--- src/rtl/hazard_scoreboard_pkg.sv ---
// Shared types and constants for the decode-stage interlock scoreboard.
package hazard_scoreboard_pkg;

  localparam int SLOT_W    = 4;
  localparam int REG_IDX_W = 3;

  // One in-flight register write: valid flag plus destination index.
  typedef struct packed {
    logic                 wv;
    logic [REG_IDX_W-1:0] wr;
  } slot_t;

  localparam slot_t SLOT_CLR = '{wv: 1'b0, wr: '0};

endpackage

--- src/rtl/dff.sv ---
// Generic register with asynchronous active-low clear.
module dff #(
  parameter int W = 1
) (
  input  logic         clk,
  input  logic         rst_n,
  input  logic [W-1:0] d,
  output logic [W-1:0] q
);

  // Capture d every rising edge; clear immediately when rst_n falls.
  always_ff @(posedge clk or negedge rst_n) begin
    if (!rst_n) q <= '0;
    else        q <= d;
  end

endmodule

--- src/rtl/hazard_slot_cmp.sv ---
// Compares one scoreboard slot against the decode-stage source operands.
module hazard_slot_cmp
  import hazard_scoreboard_pkg::*;
(
  input  slot_t                slot,
  input  logic                 rs_used,
  input  logic [REG_IDX_W-1:0] rs,
  input  logic                 rt_used,
  input  logic [REG_IDX_W-1:0] rt,
  output logic                 hit
);

  assign hit = slot.wv & ((rs_used & (rs == slot.wr)) | (rt_used & (rt == slot.wr)));

endmodule

--- src/rtl/hazard_scoreboard.sv ---
// Decode-stage interlock: read-after-write stalls from a 3-deep write
// scoreboard, wrong-path squash on redirect, sticky halt and stall counter.
module hazard_scoreboard
  import hazard_scoreboard_pkg::*;
#(
  parameter bit WB_BYPASS = 1'b1,
  parameter int CNT_W     = 16
) (
  input  logic                 clk,
  input  logic                 rst,
  input  logic                 id_valid,
  input  logic                 id_rs_used,
  input  logic [REG_IDX_W-1:0] id_rs,
  input  logic                 id_rt_used,
  input  logic [REG_IDX_W-1:0] id_rt,
  input  logic                 id_reg_write,
  input  logic [REG_IDX_W-1:0] id_write_reg,
  input  logic                 id_halt,
  input  logic                 ex_redirect,
  output logic                 stall,
  output logic                 nop,
  output logic                 flush_fd,
  output logic                 halted,
  output logic [CNT_W-1:0]     stall_count
);

  localparam logic [CNT_W-1:0] CNT_ONE = {{(CNT_W-1){1'b0}}, 1'b1};

  slot_t            x_d, x_q, m_q;
  logic             halted_d, halted_q;
  logic [CNT_W-1:0] cnt_d, cnt_q;
  logic             hit_x, hit_m, hit_w, haz;

  hazard_slot_cmp u_cmp_x (
    .slot(x_q), .rs_used(id_rs_used), .rs(id_rs),
    .rt_used(id_rt_used), .rt(id_rt), .hit(hit_x)
  );

  hazard_slot_cmp u_cmp_m (
    .slot(m_q), .rs_used(id_rs_used), .rs(id_rs),
    .rt_used(id_rt_used), .rt(id_rt), .hit(hit_m)
  );

  // The writeback slot only matters when the register file cannot forward
  // a same-cycle write, so it is only built in that configuration.
  if (!WB_BYPASS) begin : g_wb_cmp
    slot_t w_q;
    dff #(.W(SLOT_W)) u_w (.clk(clk), .rst_n(rst), .d(m_q), .q(w_q));
    hazard_slot_cmp u_cmp_w (
      .slot(w_q), .rs_used(id_rs_used), .rs(id_rs),
      .rt_used(id_rt_used), .rt(id_rt), .hit(hit_w)
    );
  end else begin : g_wb_bypass
    assign hit_w = 1'b0;
  end

  assign haz = id_valid & (hit_x | hit_m | hit_w);

  // Redirect wins over hazard: the decode instruction is wrong-path, so it
  // is squashed rather than held.
  assign stall       = (haz | halted_q) & ~ex_redirect;
  assign nop         = stall | ex_redirect | halted_q;
  assign flush_fd    = ex_redirect;
  assign halted      = halted_q;
  assign stall_count = cnt_q;

  // Next-state: only an instruction that actually issues enters X; stalls
  // and squashes push a bubble so the slots track the real pipe contents.
  always_comb begin
    x_d = SLOT_CLR;
    if (id_valid & ~nop & id_reg_write) begin
      x_d = '{wv: 1'b1, wr: id_write_reg};
    end
    halted_d = halted_q | (id_valid & id_halt & ~nop);
    cnt_d    = cnt_q;
    if (stall && (cnt_q != '1)) begin
      cnt_d = cnt_q + CNT_ONE;
    end
  end

  dff #(.W(SLOT_W)) u_x   (.clk(clk), .rst_n(rst), .d(x_d),      .q(x_q));
  dff #(.W(SLOT_W)) u_m   (.clk(clk), .rst_n(rst), .d(x_q),      .q(m_q));
  dff #(.W(1))      u_hlt (.clk(clk), .rst_n(rst), .d(halted_d), .q(halted_q));
  dff #(.W(CNT_W))  u_cnt (.clk(clk), .rst_n(rst), .d(cnt_d),    .q(cnt_q));

endmodule

--- config.mk ---
export PLATFORM = asap7
export DESIGN_NAME = hazard_scoreboard
export DESIGN_NICKNAME = d
export VERILOG_FILES = /design/src/rtl/hazard_scoreboard_pkg.sv /design/src/rtl/dff.sv /design/src/rtl/hazard_slot_cmp.sv /design/src/rtl/hazard_scoreboard.sv
export SDC_FILE = /design/constraint.sdc
export NUM_CORES = 1
export LEC_CHECK = 0
export ABC_AREA = 0
export ABC_CLOCK_PERIOD_IN_PS = 640
export BUFFER_PORTS_ARGS = -buffer_cell BUFx2_ASAP7_75t_R
export CORE_MARGIN = 1.2
export CORE_UTILIZATION = 35
export CORNER = WC
export DETAILED_ROUTE_END_ITERATION = 12
export GPL_ROUTABILITY_DRIVEN = 0
export GPL_TIMING_DRIVEN = 0
export HOLD_SLACK_MARGIN = 3.0
export MAX_ROUTING_LAYER = M5
export PLACE_DENSITY = 0.55
export SYNTH_ARGS = -nofsm -noshare
export SYNTH_HDL_FRONTEND = slang
export SYNTH_HIERARCHICAL = 1
export SYNTH_MINIMUM_KEEP_SIZE = 0
export SYNTH_SLANG_ARGS = --single-unit
--- constraint.sdc ---
# times in ps, capacitances in fF
create_clock -name clk -period 640 [get_ports clk]
set_clock_uncertainty 10 [all_clocks]
set_input_delay 32 -clock clk [delete_from_list [all_inputs] [get_ports clk]]
set_output_delay 32 -clock clk [all_outputs]
set_load 1 [all_outputs]
Yosys cells after proc, flatten, opt, wreduce, memory -nomap -nowiden
Cells that the tools add are included.
Cells by class
  $add $sub $neg: 1
  multipliers: 0
  divide/modulo/power cells: 0
  order comparisons: 0
  eq/ne operators: 5
  shift operators: 0
  mux-type cells: 1
  bitwise operators: 21
  reductions and logical operators: 1
Operators by type and width (count)
  adder 16 x 1 -> 16 bit, second input constant: 1
  inequality test 16 bit, second input constant: 1
  AND 1 bit: 12
  equality test 3 bit: 4
  bitwise OR 1 bit: 7
  2-to-1 mux 4 bit: 1
  NOT 1 bit: 2
  logical AND 1 bit: 1
Word-level totals
  register bits after elaboration: 25
  bits in latches: 0
  memory bits (writable): 0
  bits in read-only memories: 0
  input port bits: 17
  output and inout bits: 20
  word-level logic and storage cells: 33
  memories: 0

Depth between registers and ports, before layout
Gate-level depths: netlist (run 1).
  word-level depth: 14
  depth in mapped cells: 9
  gate-level depth less buffers: 8

By module
The synthesis (run 1) kept the hierarchy.
By module, submodules not included
  hazard_scoreboard: times used 1, cells an instance 73, area an instance 7.771 µm², sequential area each 0.000 µm²
  dff (u_cnt): times used 1, cells an instance 33, area an instance 7.275 µm², sequential area each 6.065 µm²
  dff (u_m ...): times used 2, cells an instance 9, area an instance 1.852 µm², sequential area each 1.516 µm²
  hazard_slot_cmp: times used 2, cells an instance 9, area an instance 1.298 µm², sequential area each 0.000 µm²
  dff (u_hlt): times used 1, cells an instance 3, area an instance 0.496 µm², sequential area each 0.379 µm²

Worst setup path after synthesis (run 1)
OpenSTA, ideal clock, no wires.
  path type: flip-flop to flip-flop
  start point: register u_x.q[0]
  end point: register u_cnt.q[13]
  arrival time: 429.0 ps
  setup slack: 164.4 ps
  cell stages (with the launch flop): 10
  buffers on the path: 1
  path through: DFFASRHQNx1 -> INVx3 -> XNOR2x1 -> AND4x1 -> OA21x2 -> OA21x2 -> OA211x2 -> BUFx6f -> AND4x2 -> XOR2x1
Between the ends
  cells in the longest elaborated chain, start to end: 9
  elaborated cells between the ends (all ways): 11
Ends and longest elaborated chain
  from (decl): line dff.sv:8  | output logic [W-1:0] q
  from (signal assigned): line dff.sv:13  | if (!rst_n) q <= '0;
  from (signal assigned): line dff.sv:14  | else q <= d;
  equality test 3 bit: line hazard_slot_cmp.sv:13  | assign hit = slot.wv & ((rs_used & (rs == slot.wr)) | (rt_used & (rt == slot.wr)));
  AND 1 bit: line hazard_slot_cmp.sv:13
  bitwise OR 1 bit (*): line hazard_slot_cmp.sv:13
  AND 1 bit (*): line hazard_slot_cmp.sv:13
  via hit_x: line hazard_scoreboard.sv:32  | logic hit_x, hit_m, hit_w, haz;
  bitwise OR 1 bit (*): line hazard_scoreboard.sv:57  | assign haz = id_valid & (hit_x | hit_m | hit_w);
  AND 1 bit (*): line hazard_scoreboard.sv:57
  bitwise OR 1 bit (*): line hazard_scoreboard.sv:61  | assign stall = (haz | halted_q) & ~ex_redirect;
  AND 1 bit (*): line hazard_scoreboard.sv:61
  logical AND 1 bit (*): line hazard_scoreboard.sv:76  | if (stall && (cnt_q != '1)) begin
  to (signal assigned): line dff.sv:13
  to (signal assigned): line dff.sv:14
  to (decl): line dff.sv:8
Mark *: on every way through the listed nets, which the timed path passes. The rest lies on a longest branch.
A chain may end at the register's enable or synchronous reset.

Worst setup path after layout (run 1)
  start point: register u_x.q[1]
  end point: output stall
Between the ends
  cells in the longest elaborated chain, start to end: 8
  elaborated cells between the ends (all ways): 10
Ends and longest elaborated chain
  equality test 3 bit: line hazard_slot_cmp.sv:13
  AND 1 bit: line hazard_slot_cmp.sv:13
  bitwise OR 1 bit (*): line hazard_slot_cmp.sv:13
  AND 1 bit (*): line hazard_slot_cmp.sv:13
  via hit_x: line hazard_scoreboard.sv:32
  bitwise OR 1 bit (*): line hazard_scoreboard.sv:57
  AND 1 bit (*): line hazard_scoreboard.sv:57
  bitwise OR 1 bit (*): line hazard_scoreboard.sv:61
  AND 1 bit (*): line hazard_scoreboard.sv:61
  to (decl): line hazard_scoreboard.sv:20  | output logic stall,
Marks and branches as above.

==> qor.yml, run 1 <==
status: "finished, final reports clean"
fin_crit_sh_pct: 81.1
dr.first_iter.drc_count: 33
finish.utilization_pct: 47.7
die_area_sq_um: 106
diodes: 0
grt-ovfl-total: 0
drc: 0
yosysSeqAreaShare_pct: 43.4
postCtsResizedCells: 0
drtPass1Iterations: 2
fill_cells: 330
start_util_pct: 36.9
clkTransAtPathRegs_ps: 65
num_vias: 1474
critPathKind: "flip-flop to output port"
layout.area.seq_sq_um: 9.48
num_rows: 28
cts_root_buffer: "BUFx2"
cts_made_buffers: 3
worst-r2r-cell-count: 9
drv_cap: 0
ys_types: 30
yosysTopAreaCell: "DFFASRHQNx1"
reg2reg_to: "u_cnt/q[13]"
rsz0062_at_grt: "no"
multi_input_area_sq_um: 9.65
grt_util_m4_pct: 1.53
die_w_um: 10.3
crit_arrival_ps: 477
r2r_slack_ps: 133
place_hpwl_um: 308
grt_pass1_wl_um: 671
ys_top_cells_by_count: "DFFASRHQNx1, INVx3, AND4x1, INVx1, XNOR2x2"
syn_inst: 145
cts_setup_buffers: 0
portBuffers: 36
hp-class: "primary input to asynchronous set/reset pin"
clockPowerShare_pct: 14.5
grt_pass1_vias: 1528
switchingPower_mw: 0.0412
clock_latency_ps: 74
power_density_mw_per_mm2: 3810
vdd_drop_max_uv: 1010
worstPathRequired_ps: 598
grt-busiest-layer: "M2"
maxSlewViolCount: 0
nets: 237
syn_to_final_growth_pct: 29.4
ys_warn_count: 38
synth_async_sr_flop_share_pct: 100
h-tree-depth: 1
setup.worst_path.start_class: "flip-flop"
max-slew-margin-rel_pct: 47.7
grtUsagem2_pct: 10.6
total_leakage_power_nw: 299
wl_um: 389
swShare_pct: 38.3
power_frac_seq_pct: 37.7
critPathLaunch: "u_x/q[1]"
ys_ff_latch: 25
viasPerCell: 5.36
comb_power_share_pct: 47.8
cts_tree: "done"
yosys.area.top_type_share_pct: 43.4
cts.sinks: 25
setup_viol: 0
p_int_mw: 0.0662
gr-usage-all-layers_pct: 6.22
synth_flop_cell: "DFFASRHQNx1"
tightest_slew_ps: 167
end_kind: "output port"
drive_gt1_share_pct: 53.0
mappedNetlistArea_sq_um: 21.8
fmax_mhz: 1930
worstPathMaxFanout: 4
post_synth.cell_area_avg_sq_um: 0.151
grt_max_degree: 26
use_m3_pct: 8.84
wire_per_inst_um: 1.41
die_h_um: 10.3
hold_viol: 0
rr_startpoint: "u_x/q[0]"
min_period_ps: 519
synth_area_leaders: "DFFASRHQNx1, INVx3, XNOR2x2, XOR2x1, XNOR2x1"
core_sq_um: 59.2
ant_nets: 0
endpoint: "stall"
clockBufferDepth: 2
io_pins: 37
setup-tns-final_ps: 0
power by group through the flow:
stage / sequential, mW / combinational, mW / clock [mW]
final: 0.0406 / 0.0515 / 0.0156
after global routing: 0.0410 / 0.0551 / 0.0171
after CTS: 0.0407 / 0.0521 / 0.0158
after detailed placement: 0.0416 / 0.0505 / 0
after global placement: 0.0415 / 0.0501 / 0
after floorplan: 0.0413 / 0.0373 / 0
final cells by class:
type                            instances  area share (%)
Inverter                               33            7.69
Tie cell                               25            3.87
Clock buffer                            4            1.03
Buffer                                  4            1.29
Tap cell                               56            5.78
Timing Repair Buffer                   49            12.6
Sequential cell                        25            33.5
Multi-Input combinational cell         79            34.2
placed cells by master, fill, tap and decap left out:
master,n
AND2x2,4
AND2x4,1
AND3x1,6
AND3x2,3
AND4x1,8
AND4x2,6
AND5x1,2
AO211x2,1
AO21x1,3
AOI21x1,3
BUFx2,56
BUFx6f,1
DFFASRHQNx1,25
INVx1,8
INVx3,25
NAND2x1,5
NAND3x1,2
OA211x2,1
OA21x2,7
OA22x2,1
OAI21x1,1
OR2x4,1
OR3x1,2
OR4x1,1
OR5x1,1
TIEHIx1,25
XNOR2x1,5
XNOR2x2,8
XOR2x1,6
XOR2x2,1
per-layer routing:
metal | wire [um] | up-vias
M7 | 0 | -
M6 | 0 | 0
M5 | 26 | 0
M4 | 26 | 19
M3 | 173 | 79
M2 | 163 | 806
M1 | - | 570
metrics by stage:
stage               setup slack [ps]  hold WS [ps]  instances  total power [mW]  cell area (sq um)
global placement                 140          56.8        258            0.0916               27.0
floorplan                        164         -6.25        166            0.0787               22.8
detailed placement               142          56.9        258            0.0921               27.0
finish                           121          5.97        275             0.108               28.3
global route                     105          7.74        275             0.113               28.3
CTS                              120          10.2        275             0.109               28.3
how the worst min path moves through the flow:
| stage | startpoint | end | slack, ps | cells past startpoint |
|---|---|---|---|---|
| floorplan | rst | u_cnt/q[0] | -6 | 0 |
| global placement | id_write_reg[1] | u_x/q[1] | 57 | 2 |
| detailed placement | id_write_reg[0] | u_x/q[0] | 57 | 2 |
| CTS | ex_redirect | u_cnt/q[2] | 10 | 3 |
| global route | ex_redirect | u_cnt/q[2] | 8 | 3 |
| finish | rst | u_cnt/q[4] | 6 | 3 |
registers in the layout, summed over array words and instances, names as in the netlist:
name,cells
u_hlt/q,1
u_m/q,4
u_x/q,4
u_cnt/q,16
what timing repair did:
item | 4_1_cts | 5_1_grt
endpoints found under the hold margin | 30 | 0
setup endpoints to repair | 0 | 0
hold buffers | 13 | 0
kinds of logic after synthesis:
group                     synth area share, %
and+or+nand+nor                          19.9
other                                   0.801
DFF                                      43.4
buffers and inverters                    11.6
xor gates and xnor gates                 15.4
AOI/OAI and AO/OA                        8.88
critical path: stages (launching register included):
cell         delay [ps]
DFFASRHQNx1         111
INVx3                24
XNOR2x2              56
AND4x1               27
OA21x2               40
OA21x2               42
OA21x2               37
BUFx2                34
BUFx2                32
Note: power is estimated with default switching activity, not from simulation.
==> run 2, diff against run 1 <==
Settings changed: ABC_CLOCK_PERIOD_IN_PS 640 to 450, PLACE_DENSITY 0.55 to 0.57.
Clock period 640 ps to 450 ps, I/O delays scaled along.
==> run 2 against run 1 <==
Highest routed layer unchanged. Flip-flop and latch count did not move. Register-to-register slack got worse by 180 ps. Largest cell class unchanged. The flow now finishes with violations (setup timing). Critical endpoint is now u_cnt/q[13]. First-iteration DRC count fell by 55%. Worst setup slack got worse by 170 ps. Via count rose by 3.1%. Worst hold slack improved by 7.0 ps.
==> qor.yml, run 2 (synthesis results as in run 1) <==
clockBufferDepth: 2  # unchanged
drt-m2-wl_um: 176  # was 163 um
cts.sinks: 25  # unchanged
drtPass1Iterations: 2  # unchanged
syn_to_final_growth_pct: 34.8  # was 29.4%
wl_m4_um: 21  # was 26 um
drv_cap: 0  # unchanged
setup_viol: 22  # was 0
setup_ws_ps: -45.6  # was 121 ps
layout_common_cells: "BUFx2, INVx3, DFFASRHQNx1, TIEHIx1"  # unchanged
worstPathRequired_ps: 491  # was 598 ps
total_leakage_power_nw: 327  # was 299 nW
finish.utilization_pct: 49.7  # was 47.7%
switchingPower_mw: 0.0596  # was 0.0412 mW
min_period_ps: 496
wire_per_inst_um: 1.41  # about the same
max-slew-margin-rel_pct: 46.7  # was 47.7%
die_area_sq_um: 106  # unchanged
h-tree-depth: 1  # unchanged
portBuffers: 36  # unchanged
violations: "setup timing"
io_pins: 37  # unchanged
final_common_cell: "BUFx2"  # unchanged
grt_pass1_vias: 1517  # was 1528
top_register: "u_cnt/q"  # unchanged
fin_crit_sh_pct: 110
worstPathMaxFanout: 5  # was 4
setup.worst_path.start_class: "flip-flop"  # unchanged
fmax_mhz: 2020
cts_tree: "done"  # unchanged
dr_wl_m3_um: 190  # was 173 um
hold_viol: 0  # unchanged
gr-usage-all-layers_pct: 6.18  # was 6.22%
start_util_pct: 36.9  # unchanged
grt_max_degree: 26  # unchanged
end_kind: "flip-flop"  # was output port
power_density_mw_per_mm2: 5490  # was 3810 mW/mm^2
dr.first_iter.drc_count: 15  # was 33
place_hpwl_um: 301  # was 308 um
rsz0062_at_grt: "yes"  # was no
die_h_um: 10.3  # unchanged
largest_reg_flops: 16  # unchanged
nets: 250  # was 237
largestRegisters: "u_cnt/q (16), u_m/q (4), u_x/q (4)"  # unchanged
power_frac_seq_pct: 35.7  # was 37.7%
num_rows: 28  # unchanged
p_int_mw: 0.102  # was 0.0662 mW
critPathKind: "flip-flop to flip-flop"  # was flip-flop to output port
tightest_slew_ps: 170  # was 167 ps
clock_latency_ps: 75  # was 74 ps
wl_um: 407  # was 389 um
grt_pass1_wl_um: 667  # was 671 um
drc: 0  # unchanged
die_w_um: 10.3  # unchanged
hp-class: "primary input to flip-flop"  # was primary input to asynchronous set/reset pin
crit_arrival_ps: 536  # was 477 ps
cts_made_buffers: 3  # unchanged
clockPowerShare_pct: 17.7  # was 14.5%
comb_power_share_pct: 46.6  # was 47.8%
setup-tns-final_ps: -558  # was 0 ps
status: "finished with violations"  # was finished, final reports clean
num_vias: 1520  # was 1474
grt-ovfl-total: 0  # unchanged
vdd_drop_max_uv: 1280  # was 1010 uV
drive_gt1_share_pct: 56.0  # was 53.0%
clkTransAtPathRegs_ps: 67  # was 65 ps
swShare_pct: 36.9  # was 38.3%
maxSlewViolCount: 0  # unchanged
core_sq_um: 59.2  # unchanged
diodes: 0  # unchanged
cts_root_buffer: "BUFx2"  # unchanged
ant_nets: 0  # unchanged
viasPerCell: 5.28  # was 5.36
-- run 2: power groups by stage --
stage / registers [mW] / logic, mW / clock network [mW]
finish: 0.0577 / 0.0752 / 0.0286
global placement: 0.0589 / 0.0711 / 0
floorplan: 0.0588 / 0.0530 / 0
detailed placement: 0.0591 / 0.0715 / 0
CTS: 0.0578 / 0.0757 / 0.0294
global route: 0.0584 / 0.0803 / 0.0306
-- run 2: cell type report --
cell class,count,area [sq um]
Buffer,2,0.219
Inverter,33,2.17
Sequential cell,25,9.48
Tap cell,56,1.63
Clock buffer,4,0.423
Fill cell,325,29.8
Multi-Input combinational cell,79,9.67
Timing Repair Buffer,64,4.75
Tie cell,25,1.09
-- run 2: layer usage --
metal  vias to the layer above  part of all wire, %  global-route usage [%]
M6                           0                    0                       -
M1                         597                    -                       -
M3                          66                   47                    9.21
M5                           0                  4.7                    1.97
M4                          17                  5.2                    1.38
M2                         840                   43                    10.6
M7                           -                    0                       -
-- run 2: final timing paths --
check | startpoint | endpoint | slack, ps | cells past startpoint
hold reg to reg | u_x/q[3] | u_m/q[3] | 66 | 1
min in group asynchronous | rst | u_cnt/q[4] | 20 | 4
hold / removal | id_valid | u_hlt/q | 13 | 4
max in group asynchronous | rst | u_m/q[2] | 362 | 4
setup reg to reg | u_x/q[1] | u_cnt/q[13] | -46 | 9
setup / recovery | u_x/q[1] | u_cnt/q[13] | -46 | 9
-- run 2: metrics by stage --
stage               setup slack (ps)  std cells  power (mW)  area (sq um)  hold slack, ps
floorplan                      -19.4        166       0.112          22.8           -15.7
global route                   -60.9        288       0.169          29.4            10.3
finish                         -45.6        288       0.162          29.4            13.0
CTS                            -47.8        283       0.163          29.1            3.84
detailed placement             -43.2        258       0.131          27.0            47.3
global placement               -45.7        258       0.130          27.0            47.2
-- run 2: critical path, cell delays in order, from the launching register on --
cell         delay (ps)
DFFASRHQNx1         107
INVx3                20
XNOR2x2              45
AND4x1               46
OA21x2               35
OA21x2               36
OA211x2              48
BUFx6f               30
AND4x2               57
XOR2x1               35
-- run 2: repair_timing --
item	CTS	global route
endpoints found under the setup margin	19	23
setup buffers	5	3
gates resized for setup	5	1
endpoints found under the hold margin	31	2
gates cloned	1	0
hold buffers	17	2
pin swaps	13	9
